## src/rtl/char_stream_writer.sv

```systemverilog
// Character stream writer. It turns an ASCII byte stream into Avalon-MM writes to a
// COLS x ROWS character buffer. Optional backspace support is enabled by defining CSW_BACKSPACE_EN.
module char_stream_writer #(
  parameter int COLS   = 80,
  parameter int ROWS   = 60,
  parameter int X_BITS = 7
) (
  input  logic              clk,
  input  logic              reset,
  input  logic [7:0]        in_data,
  input  logic              in_valid,
  output logic              in_ready,
  input  logic              clear_start,
  output logic              busy,
  output logic [X_BITS-1:0] cursor_x,
  output logic [5:0]        cursor_y,
  output logic [X_BITS+5:0] m_address,
  output logic              m_chipselect,
  output logic              m_write,
  output logic              m_byteenable,
  output logic [7:0]        m_writedata,
  input  logic              m_waitrequest
);

  // state   | meaning
  // S_IDLE  | waiting for a character or a clear request
  // S_WRITE | single character write on the bus, held until m_waitrequest low
  // S_CLEAR | blanking every screen position in row-major order
  typedef enum logic [1:0] {S_IDLE, S_WRITE, S_CLEAR} state_t;

  localparam int Y_BITS = 6;
  localparam int CW     = $clog2(COLS * ROWS);
  localparam logic [X_BITS-1:0] LAST_X   = X_BITS'(COLS - 1);
  localparam logic [Y_BITS-1:0] LAST_Y   = Y_BITS'(ROWS - 1);
  localparam logic [X_BITS-1:0] ONE_X    = X_BITS'(1);
  localparam logic [Y_BITS-1:0] ONE_Y    = Y_BITS'(1);
  localparam logic [CW-1:0]     CLR_LAST = CW'(COLS * ROWS - 1);
  localparam logic [CW-1:0]     ONE_C    = CW'(1);

  state_t                  r_state;
  logic [X_BITS-1:0]       r_cx;
  logic [Y_BITS-1:0]       r_cy;
  logic [X_BITS+Y_BITS-1:0] r_addr;
  logic [7:0]              r_data;
  logic                    r_strobe;
  logic                    r_adv;
  logic [CW-1:0]           r_clr_left;

  logic                    w_xfer;
  logic                    w_printable;
  logic [X_BITS-1:0]       w_adv_x;
  logic [Y_BITS-1:0]       w_adv_y;
  logic [Y_BITS-1:0]       w_nl_y;

  assign in_ready     = (r_state == S_IDLE) && !clear_start && !reset;
  assign busy         = (r_state != S_IDLE);
  assign w_xfer       = in_valid && in_ready;
  assign w_printable  = (in_data >= 8'h20) && (in_data <= 8'h7E);

  assign cursor_x     = r_cx;
  assign cursor_y     = r_cy;
  assign m_address    = r_addr;
  assign m_writedata  = r_data;
  assign m_chipselect = r_strobe;
  assign m_write      = r_strobe;
  assign m_byteenable = r_strobe;

  assign w_nl_y = (r_cy == LAST_Y) ? '0 : r_cy + ONE_Y;

  always_comb begin
    w_adv_x = r_cx + ONE_X;
    w_adv_y = r_cy;
    if (r_cx == LAST_X) begin
      w_adv_x = '0;
      w_adv_y = w_nl_y;
    end
  end

`ifdef CSW_BACKSPACE_EN
  logic [X_BITS-1:0] w_back_x;
  logic [Y_BITS-1:0] w_back_y;

  // Backspace at the top-left corner stays put and still blanks (0,0).
  always_comb begin
    w_back_x = r_cx;
    w_back_y = r_cy;
    if (r_cx != '0) begin
      w_back_x = r_cx - ONE_X;
    end else if (r_cy != '0) begin
      w_back_x = LAST_X;
      w_back_y = r_cy - ONE_Y;
    end
  end
`endif

  always_ff @(posedge clk) begin
    if (reset) begin
      r_state    <= S_IDLE;
      r_cx       <= '0;
      r_cy       <= '0;
      r_addr     <= '0;
      r_data     <= '0;
      r_strobe   <= 1'b0;
      r_adv      <= 1'b0;
      r_clr_left <= '0;
    end else begin
      case (r_state)
        S_IDLE: begin
          if (clear_start) begin
            r_state    <= S_CLEAR;
            r_addr     <= '0;
            r_data     <= 8'h20;
            r_strobe   <= 1'b1;
            r_clr_left <= CLR_LAST;
          end else if (w_xfer) begin
            if (w_printable) begin
              r_state  <= S_WRITE;
              r_addr   <= {r_cy, r_cx};
              r_data   <= in_data;
              r_strobe <= 1'b1;
              r_adv    <= 1'b1;
            end else if (in_data == 8'h0A) begin
              r_cx <= '0;
              r_cy <= w_nl_y;
            end else if (in_data == 8'h0D) begin
              r_cx <= '0;
`ifdef CSW_BACKSPACE_EN
            end else if (in_data == 8'h08) begin
              r_cx     <= w_back_x;
              r_cy     <= w_back_y;
              r_addr   <= {w_back_y, w_back_x};
              r_data   <= 8'h20;
              r_strobe <= 1'b1;
              r_adv    <= 1'b0;
              r_state  <= S_WRITE;
`endif
            end
          end
        end
        S_WRITE: begin
          if (!m_waitrequest) begin
            r_state  <= S_IDLE;
            r_strobe <= 1'b0;
            if (r_adv) begin
              r_cx <= w_adv_x;
              r_cy <= w_adv_y;
            end
          end
        end
        S_CLEAR: begin
          // r_clr_left counts the writes still owed after the one on the bus.
          if (!m_waitrequest) begin
            if (r_clr_left == '0) begin
              r_state  <= S_IDLE;
              r_strobe <= 1'b0;
              r_cx     <= '0;
              r_cy     <= '0;
            end else begin
              r_clr_left <= r_clr_left - ONE_C;
              if (r_addr[X_BITS-1:0] == LAST_X) begin
                r_addr <= {r_addr[X_BITS+Y_BITS-1:X_BITS] + ONE_Y, {X_BITS{1'b0}}};
              end else begin
                r_addr[X_BITS-1:0] <= r_addr[X_BITS-1:0] + ONE_X;
              end
            end
          end
        end
        default: begin
          r_state  <= S_IDLE;
          r_strobe <= 1'b0;
        end
      endcase
    end
  end

endmodule

```

## config.mk

```make
export PLATFORM = ihp-sg13g2
export DESIGN_NAME = char_stream_writer
export DESIGN_NICKNAME = d
export VERILOG_FILES = /design/src/rtl/char_stream_writer.sv
export SDC_FILE = /design/constraint.sdc
export NUM_CORES = 1
export LEC_CHECK = 0
export ABC_AREA = 1
export ABC_CLOCK_PERIOD_IN_PS = 1900
export BUFFER_PORTS_ARGS = -buffer_cell sg13g2_buf_2
export CORE_ASPECT_RATIO = 1.75
export CORE_MARGIN = 30
export CORE_UTILIZATION = 58
export CTS_CLUSTER_DIAMETER = 30
export DETAILED_ROUTE_END_ITERATION = 10
export HOLD_SLACK_MARGIN = 0.03
export PLACE_DENSITY = 0.94
export SLEW_MARGIN = 20
export SYNTH_ARGS = -nofsm -noshare
export SYNTH_HDL_FRONTEND = slang
export SYNTH_SLANG_ARGS = --single-unit
export TNS_END_PERCENT = 100
```

## constraint.sdc

```tcl
create_clock -name clk -period 1.9 [get_ports clk]
set_clock_uncertainty 0.05 [all_clocks]
set_input_delay 0.285 -clock clk [delete_from_list [all_inputs] [get_ports clk]]
set_output_delay 0.285 -clock clk [all_outputs]
set_load 0.005 [all_outputs]
```

### Word level (Yosys, flattened, before mapping)

Cells that the tools add are included.

* bits in writable memories: 0
* input bits: 13
* memories: 0
* output and inout bits: 39
* logic and storage cells: 111
* bits in registers: 51
* latch bits: 0
* memory bits (read-only): 0

* div/mod/pow operators: 0
* multiplexer cells: 51
* bitwise logic cells: 1
* reduce and logical (&&, ||, !) cells: 21
* $add $sub $neg: 5
* $lt $le $gt $ge: 2
* equality and inequality tests: 22
* shift-type cells: 0
* $mul: 0

Operators by type and width (count)
* two-way mux 13 bit: 8
* two-way mux 7 bit: 11
* two-way mux 6 bit: 11
* case mux 13 bit (2 select lines): 2
* two-way mux 8 bit: 3
* != test 2 bit (second input constant): 11
* case mux 7 bit (3 select lines): 1
* case mux 6 bit (3 select lines): 1
* == test 8 x 4 -> 1 bit (second input constant): 2
* adder 7 x 1 -> 7 bit (second input constant): 2
* == test 7 bit (second input constant): 2
* logical NOT 13 bit: 1
* subtractor 13 x 1 -> 13 bit (second input constant): 1
* adder 6 x 1 -> 6 bit (second input constant): 2
* two-way mux 2 bit: 6
* AND reduction 10 bit: 1
* AND reduction 5 bit: 2
* AND reduction 9 bit: 1
* greater-or-equal comparator 8 x 6 -> 1 bit (second input constant): 1
* <= comparator 8 x 7 -> 1 bit (second input constant): 1
* AND reduction 4 bit: 2
* nonzero test 2 bit: 4
* == test 6 bit (second input constant): 1
* two-way mux 1 bit: 6
* 14 further kinds: 19

### Logic depth before layout (Yosys ltp)

Gate-level depths: netlist of run 1.

* word-level depth: 7
* mapped depth: 14
* mapped depth without buffers: 14

### Least setup slack after synthesis of run 1

OpenSTA, ideal clock, no wires.

* path type: reg-to-reg
* start: reg r_clr_left[0]
* end: reg r_addr[6] (netlist: m_address[6])
* data required time: 1.724 ns
* slack: 0.286 ns
* period minus slack after synthesis: 1.614 ns
* data arrival time: 1.438 ns
* cell stages (with the launch flop): 14
* buffers on the path: 1
* cells stage by stage: dfrbpq_1 nor2_2 nand4_1 nor3_2 nand3_1 nor3_2 nand3_1 nand2_2 nand2_2 nand2_2 buf_8 nor2_2 a21oi_2 nor2_2

* cells in the longest elaborated chain, start to end: 3

RTL lines
* start: declaration: RTL line 47 `logic [CW-1:0] r_clr_left;`
* start signal: assignment: RTL line 159 `r_clr_left <= r_clr_left - ONE_C;`
* logical NOT 13 bit: RTL line 153 `if (r_clr_left == '0) begin`
* != test 2 bit (no line)
* AND reduction 5 bit (no line)
* end signal: assignment: RTL line 118 `r_addr <= {r_cy, r_cx};`
* end signal: assignment: RTL line 161 `r_addr <= {r_addr[X_BITS+Y_BITS-1:X_BITS] + ONE_Y, {X_BITS{1'b0}}};`
* end signal: indexed assignment: RTL line 163 `r_addr[X_BITS-1:0] <= r_addr[X_BITS-1:0] + ONE_X;`
* end: declaration: RTL line 43 `logic [X_BITS+Y_BITS-1:0] r_addr;`

Every way passes these cells.
A chain may end at the register's enable or synchronous reset.

### Final worst setup path of run 1

* start: reg r_clr_left[0]
* end: reg r_addr[5] (netlist: m_address[5])

Same word-level chain as after synthesis.

==> Implementation_results.wiki, run 1 <==
{| class="wikitable"
! Metric !! Value
|-
| Biggest cell delay along the critical path || 0.21 ns
|-
| Placeable core region || 9620 um^2
|-
| Cell total after placement || 550
|-
| Area of the multi-input gates || about 2800 um^2
|-
| Post-Route WL || approximately 12 mm
|-
| Crit path setup slack, layout || between 0.1 and 0.15 ns
|-
| Synthesized instance count || about 440
|-
| Pwr dens || between 300 and 400 nW/um^2
|-
| # Taps || 0
|-
| Run status || completed
|-
| Num CTS Buffers || 9
|-
| Maximum clock rate || 0.557 GHz
|-
| Critical path endpoint category || register
|-
| Vias || 3,221
|-
| Number of nets in the finished design || just under 600
|-
| Hold path startpoint || in_data[3]
|-
| Worst slew margin || around 86%
|-
| Max capacitance violation total || 0
|-
| First-pass GRT wire length || between 15 and 20 mm
|-
| Num rows || 34
|-
| Top Ports || 52
|-
| Proportion of layout cells with a drive suffix above 1 || 16.5%
|-
| First drt pass iteration count || 4
|-
| Max Buffers Root-to-Sink || 2
|-
| RePlAce Congestion || about 0.5
|-
| Highest net fanout along the worst path || 7
|-
| Buffers added on ports || 51
|-
| Most frequent cells in the layout || nand2_1 (92), nor2_1 (74), inv_1 (57)
|-
| Detailed Route Iter0 Violations || around 240
|-
| Clock tree from TritonCTS || done
|-
| Data arrival time at the worst-slack endpoint || 1.86 ns
|-
| Startpoint-to-endpoint class of the critical path || reg -> reg
|-
| Cell depth of the worst flop-to-flop path || 13
|-
| Fin crit period || 1.80 ns
|-
| Required time at the endpoint of the critical path || between 1.5 and 2 ns
|-
| Fin. Hold Viols || 0
|-
| Number of pins with negative max-slew slack in the final report || 0
|-
| Height of the die || 192 um
|-
| FF-to-FF Start || r_clr_left[0]
|-
| Overall track demand over capacity in global routing || 6.53%
|-
| Die area || 26,000 um^2
|-
| DRC errors left || 0
|-
| Sequence of cells on the critical path || nor2_2, nand4_1, nor3_2, nand3_1, nor3_2, nand3_1, nand2_2, nand2_2, nand2_2, buf_2, nor2_2, a21oi_2, nor2_2
|-
| Pleak || between 200 and 250 nW
|-
| Synthesized area per cell || 13.1 um^2
|-
| Fillers || between 400 and 500
|-
| Class of the worst hold path || in -> reg
|-
| Antenna Nets Post-Route || 0
|-
| Via count of the first global-routing pass || between 2,000 and 3,000
|-
| Critical R2R Capture || m_address[5]
|-
| Syn Std Cell Area || about 5800 um^2
|-
| Pre-CTS WS || slightly above 0.07 ns
|-
| Per-cell via count in the routed design || between 5 and 6
|-
| Wirelength per Cell || 21.2 um
|-
| Clock-pin slew on the worst setup and hold paths || 0.05 ns
|-
| Number of max-fanout violations in the final report || 0
|-
| Count of cells along the worst hold path || 3
|-
| Number of antenna cells inserted || 0
|-
| Hold bufs inserted after CTS || 0
|-
| Terminating pin of the worst hold path || m_writedata[3]
|-
| Metal3 wire length || approximately 4.3 mm
|-
| Sum of net half-perimeters after detailed placement || 9.84 mm
|-
| Startpoint types || register
|-
| Number of antenna violations at the first check in global routing || 0
|-
| Root buffer cell || buf_4
|-
| Clock latency of the later-clocked register in the worst-skew pair || roughly 0.24 ns
|-
| Initial Util || 59.9%
|-
| Number of distinct library cells after synthesis || 27
|-
| Top area cells in the synthesized netlist || dfrbpq_1 (43%), nand2_1 (12%), nor2_1 (9.3%)
|-
| Final setup violating endpoints || 0
|-
| Maximum level of the CTS H-tree || 3
|-
| Final period util || 94.5%
|-
| Routed wl Metal4 || approximately 770 um
|-
| Seq cells post-synth || a little over 50
|-
| GR Overflow Total || 0
|-
| Synth top area share || between 40 and 50%
|-
| Synth warnings || 1
|-
| Register area share after synthesis || between 40% and 50%
|-
| X dimension of the die || 135 um
|-
| Most common cell after layout, fill and taps aside || nand2_1
|-
| WL Metal2 || 7.15 mm
|-
| Final standard cell count with taps included and fillers excluded || about 580
|-
| Worst IR Drop VDD || 0.00410 V
|-
| Area added between synthesis and finish || 19.2%
|-
| Storage element area || 2500 um^2
|-
| Top FF cell, synth || dfrbpq_1
|-
| R2R Setup Slk || between 0.1 and 0.15 ns
|-
| Largest net degree at the start of global routing || 9
|-
| Largest area contributor in the netlist || dfrbpq_1
|-
| Worst-Margin Slew || roughly 0.35 ns
|-
| Clock tree sinks || between 50 and 60
|-
| Slowest cell on crit path || dfrbpq_2
|}
## cells in the mapped netlist (all sizes together), types with 3 or more instances
master	count
a21oi	36
o21ai	10
nor2b	10
a21o	3
buf	14
nand3	23
inv	52
dfrbpq	51
a22oi	13
xnor2	4
nand2	99
nor3	13
nand4	18
nor2	86
## per-layer routing
layer   vias to the layer above  track usage [%]  share of wire (%)
Metal1                     1685                -                  -
Metal2                     1400             18.9                 58
Metal3                      132             8.27                 35
Metal4                        4            0.124                6.3
Metal5                        -                0              0.033
## cells by family (layout without fill, tap and decap cells)
kind of cell / Yosys count / after routing / share of synthesized area (%)
buffers and inverters: 66 / 151 / 7.30
AOI/OAI and AO/OA: 62 / 62 / 10.8
xor gates and xnor gates: 6 / 6 / 1.51
DFF: 51 / 51 / 43.3
and+or+nand+nor: 255 / 255 / 36.9
other: 1 / 51 / 0.126
## state kept, by name (all words and copies together) (netlist names)
| name | flops |
|---|---|
| m_byteenable | 1 |
| cursor_y | 6 |
| m_writedata | 8 |
| m_address | 13 |
| r_state | 2 |
| cursor_x | 7 |
| r_clr_left | 13 |
| r_adv | 1 |
## how the worst max path moves through the flow
stage                        from            to  slack, ns  cells past startpoint
floorplan           r_clr_left[0]  m_address[6]       0.29                     13
detailed placement  r_clr_left[0]  m_address[5]       0.07                     13
global placement      clear_start  m_address[3]       0.19                     12
global route        r_clr_left[0]  m_address[5]      -0.03                     13
finish              r_clr_left[0]  m_address[5]       0.10                     13
CTS                 r_clr_left[0]  m_address[5]       0.06                     13
## critical path, delay by kind of cell (launching register included)
kind | cells | cell delay, ns
flops | 1 | 0.21
simple gates | 11 | 1.21
compound gates | 1 | 0.07
buf+inv | 1 | 0.14
## per-stage QoR
| stage | hold WS, ns | TNS, ns | power (W) | utilization [%] | area [um^2] |
|---|---|---|---|---|---|
| final | 0.190 | 0 | 0.00237 | 71.4 | 6870 |
| after global routing | 0.169 | -0.181 | 0.00246 | 71.4 | 6870 |
| after CTS | 0.174 | 0 | 0.00236 | 70.4 | 6770 |
| after detailed placement | 0.229 | 0 | 0.00194 | 68.7 | 6620 |
| after global placement | 0.223 | 0 | 0.00193 | 68.7 | 6620 |
| after floorplan | 0.223 | 0 | 0.00182 | - | 6130 |
## power by group
part	total [W]	internal, W	switching (W)
clock network	0.000423	0.000183	0.000241
registers	0.00157	0.00153	0.0000392
logic	0.000369	0.000139	0.000230
## timing repair
| item | 4_1_cts | 5_1_grt |
|---|---|---|
| resized for setup | 0 | 5 |
| setup buffers | 0 | 12 |
| endpoints found under the setup margin | 0 | 31 |
## layout make-up
class / instances / area share (%)
inverter: 52 / 4.12
clock inverter: 5 / 0.396
timing repair buffer: 85 / 10.5
tie: 51 / 5.38
sequential: 51 / 36.4
multi-input combinational: 323 / 41.4
clock buffer: 9 / 1.90
(Power assumes the default switching activity.)
==> run 2: changes to the inputs <==
--- a/config.mk
+++ b/config.mk
@@ -7,12 +7,11 @@
 export LEC_CHECK = 0
 export ABC_AREA = 1
 export ABC_CLOCK_PERIOD_IN_PS = 1900
-export BUFFER_PORTS_ARGS = -buffer_cell sg13g2_buf_2
 export CORE_ASPECT_RATIO = 1.75
-export CORE_MARGIN = 30
-export CORE_UTILIZATION = 58
+export CORE_UTILIZATION = 63
 export CTS_CLUSTER_DIAMETER = 30
 export DETAILED_ROUTE_END_ITERATION = 10
+export DONT_BUFFER_PORTS = 1
 export HOLD_SLACK_MARGIN = 0.03
 export PLACE_DENSITY = 0.94
 export SLEW_MARGIN = 20
==> Implementation_results.wiki, run 2 (same netlist as run 1, synthesis figures left out) <==
{| class="wikitable"
! Metric !! Value
|-
| Pleak || 182 nW (-9.3%)
|-
| Height of the die || 162 um (-16%)
|-
| Most frequent cells in the layout || nand2_1 (92), nor2_1 (74), inv_1 (57)
|-
| Num CTS Buffers || 9 (unchanged)
|-
| Vias || 3,149 (-2.2%)
|-
| Via count of the first global-routing pass || 2,652 (-10%)
|-
| Final period util || 93.9% (-0.58 points)
|-
| Max Buffers Root-to-Sink || 2 (unchanged)
|-
| Run status || completed
|-
| RePlAce Congestion || 0.486 (-1.9%)
|-
| Worst-Margin Slew || 0.351 ns (-0.00251 ns)
|-
| First drt pass iteration count || 4 (unchanged)
|-
| Number of antenna violations at the first check in global routing || 0 (unchanged)
|-
| DRC errors left || 0 (unchanged)
|-
| Initial Util || 64.2% (+4.3 points)
|-
| Routed wl Metal4 || 929 um (+21%)
|-
| Detailed Route Iter0 Violations || 285 (+17%)
|-
| Hold bufs inserted after CTS || 0 (unchanged)
|-
| Clock tree sinks || 51 (unchanged)
|-
| Maximum level of the CTS H-tree || 3 (unchanged)
|-
| Required time at the endpoint of the critical path || 1.97 ns (about the same)
|-
| Number of max-fanout violations in the final report || 0 (unchanged)
|-
| Clock tree from TritonCTS || done
|-
| Max capacitance violation total || 0 (unchanged)
|-
| Family of cells with the greatest summed delay on the critical path || simple AND/OR/NAND/NOR gates
|-
| GR Overflow Total || 0 (unchanged)
|-
| Buffers added on ports || 0 (-100%)
|-
| Pwr dens || 362 nW/um^2 (+5.1%)
|-
| Number of antenna cells inserted || 0 (unchanged)
|-
| RSZ-0062 raised after global routing || false
|-
| Largest net degree at the start of global routing || 28 (+19)
|-
| Fin crit period || 1.78 ns (-0.0109 ns)
|-
| Area of the multi-input gates || 2840 um^2 (unchanged)
|-
| # Taps || 0 (unchanged)
|-
| Data arrival time at the worst-slack endpoint || 1.85 ns (about the same)
|-
| Worst IR Drop VDD || 0.00355 V (-14%)
|-
| Placeable core region || 8980 um^2 (-6.7%)
|-
| Die area || 17,300 um^2 (-33%)
|-
| Area added between synthesis and finish || 11.1%
|-
| Number of nets in the finished design || 532 (-9.2%)
|-
| Highest net fanout along the worst path || 5 (-2)
|-
| Critical path endpoint category || register
|-
| Crit path setup slack, layout || 0.115 ns (+0.0109 ns)
|-
| First-pass GRT wire length || 17.5 mm (-7.5%)
|-
| Total Neg Setup Slack || 0 ns (unchanged)
|-
| Antenna Nets Post-Route || 0 (unchanged)
|-
| Proportion of layout cells with a drive suffix above 1 || 8.62% (-7.9 points)
|-
| Class of the worst hold path || in -> reg
|-
| Storage element area || 2500 um^2 (about the same)
|-
| Post-Route WL || 11.5 mm (-6.0%)
|-
| Clock latency of the later-clocked register in the worst-skew pair || 0.24 ns (about the same)
|-
| Pre-CTS WS || 0.0218 ns (-0.0505 ns)
|-
| Final setup violating endpoints || 0 (unchanged)
|-
| Maximum clock rate || 0.560 GHz (+0.61%)
|-
| Startpoint types || register
|-
| Most common cell after layout, fill and taps aside || nand2_1
|-
| Top Ports || 52 (unchanged)
|-
| Slowest cell on crit path || dfrbpq_1
|-
| Clock-pin slew on the worst setup and hold paths || 0.05 ns (about the same)
|-
| Metal3 wire length || 3.79 mm (-12%)
|-
| Wirelength per Cell || 22.0 um (+3.7%)
|-
| Sum of net half-perimeters after detailed placement || 8.95 mm (-9.0%)
|-
| Biggest cell delay along the critical path || 0.22 ns (about the same)
|-
| Worst slew margin || 86.0% (+0.10 points)
|-
| Startpoint-to-endpoint class of the critical path || reg -> reg
|-
| Number of pins with negative max-slew slack in the final report || 0 (unchanged)
|-
| Num rows || 33 (-2.9%)
|-
| Overall track demand over capacity in global routing || 9.18% (+2.7 points)
|-
| Cell total after placement || 494 (-10%)
|-
| Per-cell via count in the routed design || 6.03 (+7.9%)
|-
| Final standard cell count with taps included and fillers excluded || 522 (-9.4%)
|-
| X dimension of the die || 107 um (-21%)
|-
| Worst-case hold slack || 0.0508 ns (-0.139 ns)
|-
| Sequence of cells on the critical path || nor2_2, nand4_1, nor3_2, nand4_1, buf_4, nor3_2, nand3_1, nand2_2, buf_2, nand3_1, nand2_1, nand2_1, nor2b_1
|-
| Fillers || 447 (-6.9%)
|-
| Buf/Inv on CP || 2 (+1)
|-
| WL Metal2 || 6.77 mm (-5.3%)
|-
| Fin. Hold Viols || 0 (unchanged)
|-
| Root buffer cell || buf_4
|}
run 2: cell types whose count changed in the layout (fill, tap and decap cells not counted):
cell and change:
buf_2 -50, dfrbpq_2 -1, buf_8 +1, buf_1 -5
dfrbpq_1 +1
run 2: stage by stage:
| stage | power (W) | util [%] | instance area, um^2 |
|---|---|---|---|
| floorplan | 0.00182 | - | 6130 |
| global placement | 0.00188 | 68.3 | 6130 |
| detailed placement | 0.00189 | 68.3 | 6130 |
| CTS | 0.00230 | 70.1 | 6290 |
| global route | 0.00240 | 71.3 | 6410 |
| finish | 0.00232 | 71.3 | 6410 |
run 2: routing by layer:
| layer | vias up | share of wire [%] | GRT usage [%] |
|---|---|---|---|
| Metal5 | - | 0 | 0 |
| Metal4 | 0 | 8.1 | 0.374 |
| Metal3 | 173 | 33 | 10.9 |
| Metal2 | 1393 | 59 | 27.1 |
| Metal1 | 1583 | - | - |
run 2: worst reg2reg max path, delay by kind of cell (launching register included):
kind	cells	stage delay (ns)
buffers and inverters	2	0.22
and+or+nand+nor	11	1.18
DFF	1	0.22
run 2: layout make-up:
class	instances	share of cell area (%)
multi-input combinational	323	44.4
tie	51	5.78
sequential	51	39.0
timing repair buffer	31	3.96
inverter	52	4.42
clock buffer	9	2.04
clock inverter	5	0.425
run 2: worst paths after layout:
check | startpoint | cells after the start | slack [ns] | to
max | r_clr_left[0] | 13 | 0.12 | cursor_y[2]
min | reset | 1 | 0.05 | m_address[6]
max reg2reg | r_clr_left[0] | 13 | 0.12 | cursor_y[2]
min reg2reg | r_clr_left[12] | 2 | 0.27 | r_clr_left[12]
run 2: what timing repair did:
action,in CTS,in global routing
endpoints found under the setup margin,0,35
setup buffers,0,14
resized for setup,0,1
endpoints found under the hold margin,0,0
run 2: where the power goes:
part           switching [W]  internal (W)
logic               0.000203      0.000111
registers          0.0000469       0.00153
clock network       0.000238      0.000183
total               0.000488       0.00183
==> run 3: changes to the inputs <==
--- a/config.mk
+++ b/config.mk
@@ -7,7 +7,6 @@
 export LEC_CHECK = 0
 export ABC_AREA = 1
 export ABC_CLOCK_PERIOD_IN_PS = 1900
-export CORE_ASPECT_RATIO = 1.75
 export CORE_UTILIZATION = 63
 export CTS_CLUSTER_DIAMETER = 30
 export DETAILED_ROUTE_END_ITERATION = 10
==> Implementation_results.wiki, run 3 (same netlist as run 1, synthesis figures left out) <==
{| class="wikitable"
! Metric !! Value
|-
| Clock-pin slew on the worst setup and hold paths || 0.05 ns (about the same)
|-
| Clock tree from TritonCTS || done
|-
| Clock share of power || 18.2% (about the same)
|-
| Overall track demand over capacity in global routing || 8.74% (-0.44 points)
|-
| # Taps || 0 (unchanged)
|-
| Number of nets in the finished design || 525 (-1.3%)
|-
| Final setup violating endpoints || 0 (unchanged)
|-
| Most frequent cells in the layout || nand2_1 (92), nor2_1 (74), inv_1 (57)
|-
| P_sw || 0.000482 W (-1.3%)
|-
| Per-cell via count in the routed design || 5.97 (-1.1%)
|-
| Cell Int Power || 0.00182 W (-0.42%)
|-
| Initial Util || 66.9% (+2.7 points)
|-
| Number of max-fanout violations in the final report || 0 (unchanged)
|-
| Height of the die || 131 um (-19%)
|-
| Num CTS Buffers || 9 (unchanged)
|-
| Max Buffers Root-to-Sink || 2 (unchanged)
|-
| Area added between synthesis and finish || 9.91%
|-
| RePlAce Congestion || 0.494 (+1.6%)
|-
| Detailed Route Iter0 Violations || 270 (-5.3%)
|-
| Number of pins with negative max-slew slack in the final report || 0 (unchanged)
|-
| Data arrival time at the worst-slack endpoint || 1.88 ns (+0.03 ns)
|-
| Total Neg Setup Slack || 0 ns (unchanged)
|-
| Cell total after placement || 495 (+0.20%)
|-
| Sum of net half-perimeters after detailed placement || 8.48 mm (-5.3%)
|-
| Number of antenna violations at the first check in global routing || 0 (unchanged)
|-
| DRC errors left || 0 (unchanged)
|-
| Clock tree sinks || 51 (unchanged)
|-
| Worst IR Drop VDD || 0.00303 V (-14%)
|-
| Worst-Margin Slew || 0.337 ns (-0.0135 ns)
|-
| Count of cells along the worst hold path || 1 (unchanged)
|-
| Sequential share of power || 68.6% (+0.4 points)
|-
| X dimension of the die || 131 um (+22%)
|-
| DP Area || 6130 um^2 (about the same)
|-
| FF-to-FF Start || r_clr_left[0]
|-
| Buffers added on ports || 0 (unchanged)
|-
| Highest net fanout along the worst path || 8 (+3)
|-
| First-pass GRT wire length || 17.3 mm (-1.6%)
|-
| Num rows || 24 (-27%)
|-
| Antenna Nets Post-Route || 0 (unchanged)
|-
| Required time at the endpoint of the critical path || 1.98 ns (about the same)
|-
| Fin. Hold Viols || 0 (unchanged)
|-
| Top Ports || 52 (unchanged)
|-
| Pleak || 166 nW (-9.2%)
|-
| Class of the worst hold path || in -> reg
|-
| Sw Share || 20.9% (-0.14 points)
|-
| Root buffer cell || buf_4
|-
| Post-Route WL || 10.9 mm (-5.4%)
|-
| Critical path endpoint category || register
|-
| Cell depth of the worst flop-to-flop path || 13 (unchanged)
|-
| Die area || 17,100 um^2 (-1.5%)
|-
| Critical R2R Capture || m_address[5]
|-
| Maximum level of the CTS H-tree || 3 (unchanged)
|-
| GR Overflow Total || 0 (unchanged)
|-
| Final period util || 94.8% (+0.91 points)
|-
| Placeable core region || 8620 um^2 (-4.0%)
|-
| Largest net degree at the start of global routing || 28 (unchanged)
|-
| Summed area of non-filler cells in the final layout || 6340 um^2 (-1.1%)
|-
| Run status || completed
|-
| First drt pass iteration count || 5 (+1)
|-
| Terminating pin of the worst hold path || r_clr_left[8]
|-
| Max capacitance violation total || 0 (unchanged)
|-
| Hold bufs inserted after CTS || 0 (unchanged)
|-
| Startpoint types || register
|-
| Clock latency of the later-clocked register in the worst-skew pair || 0.24 ns (about the same)
|-
| Worst slew margin || 86.6% (+0.54 points)
|-
| Wirelength per Cell || 21.1 um (-4.1%)
|-
| Maximum clock rate || 0.555 GHz (-0.96%)
|-
| Via count of the first global-routing pass || 2,913 (+9.8%)
|-
| Combinational share of power || 13.2% (-0.4 points)
|-
| Worst-case hold slack || 0.0502 ns (-0.000568 ns)
|-
| R2R Setup Slk || 0.1 ns (-0.02 ns)
|-
| Most common cell after layout, fill and taps aside || nand2_1
|-
| Pwr dens || 363 nW/um^2 (+0.48%)
|-
| Hold path startpoint || reset
|-
| Fin crit period || 1.80 ns (+0.0173 ns)
|-
| Final standard cell count with taps included and fillers excluded || 515 (-1.3%)
|-
| Number of antenna cells inserted || 0 (unchanged)
|-
| Startpoint-to-endpoint class of the critical path || reg -> reg
|-
| Vias || 3,074 (-2.4%)
|-
| Proportion of layout cells with a drive suffix above 1 || 8.35% (-0.27 points)
|}
-- run 3: stage by stage --
| step | total power, W | util (%) | worst slack [ns] |
|---|---|---|---|
| floorplan | 0.00182 | - | 0.286 |
| global placement | 0.00187 | 71.1 | 0.183 |
| detailed placement | 0.00189 | 71.1 | 0.0804 |
| CTS | 0.00230 | 72.9 | 0.0660 |
| global route | 0.00239 | 73.5 | -0.0181 |
| finish | 0.00230 | 73.5 | 0.0979 |
-- run 3: worst max-delay path by stage --
stage / depth (start not counted) / to / slack [ns] / start
floorplan: 13 / m_address[6] / 0.29 / r_clr_left[0]
global placement: 11 / cursor_x[4] / 0.18 / r_clr_left[0]
detailed placement: 11 / cursor_x[3] / 0.08 / r_clr_left[0]
CTS: 11 / cursor_x[3] / 0.07 / r_clr_left[0]
global route: 13 / m_address[5] / -0.02 / r_clr_left[0]
finish: 13 / m_address[5] / 0.1 / r_clr_left[0]
-- run 3: final cells by class --
cell class / count / area [um^2]
repair buffers: 24 / 185
clock inverters: 5 / 27.2
flip-flops and latches: 51 / 2500
tie cells: 51 / 370
inverters: 52 / 283
fillers: 411 / 2280
multi-input cells: 323 / 2840
clock buffers: 9 / 131
-- run 3: repair_timing --
item / in CTS / in global routing
resized for setup: 0 / 1
setup buffers: 0 / 6
endpoints found under the setup margin: 0 / 29
-- run 3: power groups by stage --
| stage | clock [W] | combinational (W) | sequential, W |
|---|---|---|---|
| after floorplan | 0 | 0.000241 | 0.00158 |
| after global placement | 0 | 0.000274 | 0.00160 |
| after detailed placement | 0 | 0.000287 | 0.00160 |
| after CTS | 0.000428 | 0.000290 | 0.00158 |
| after global routing | 0.000467 | 0.000340 | 0.00159 |
| final | 0.000419 | 0.000303 | 0.00158 |
-- run 3: routing by layer --
layer   global-route usage (%)  wire, um
Metal2                    23.2      5630
Metal3                    12.6      4400
Metal4                   0.655       834
Metal5                       0         0
-- run 3: critical path, cell delays in order (launching register included) --
cell and delay, ns:
dfrbpq_1 0.22, nor2_2 0.09, nand4_1 0.15, nor3_2 0.18, nand3_1 0.18, nor3_2 0.13, nand3_1 0.12, nand2_2 0.07
nand2_2 0.12, nand2_2 0.10, buf_4 0.16, nor2_2 0.05, a21oi_2 0.07, nor2_2 0.03
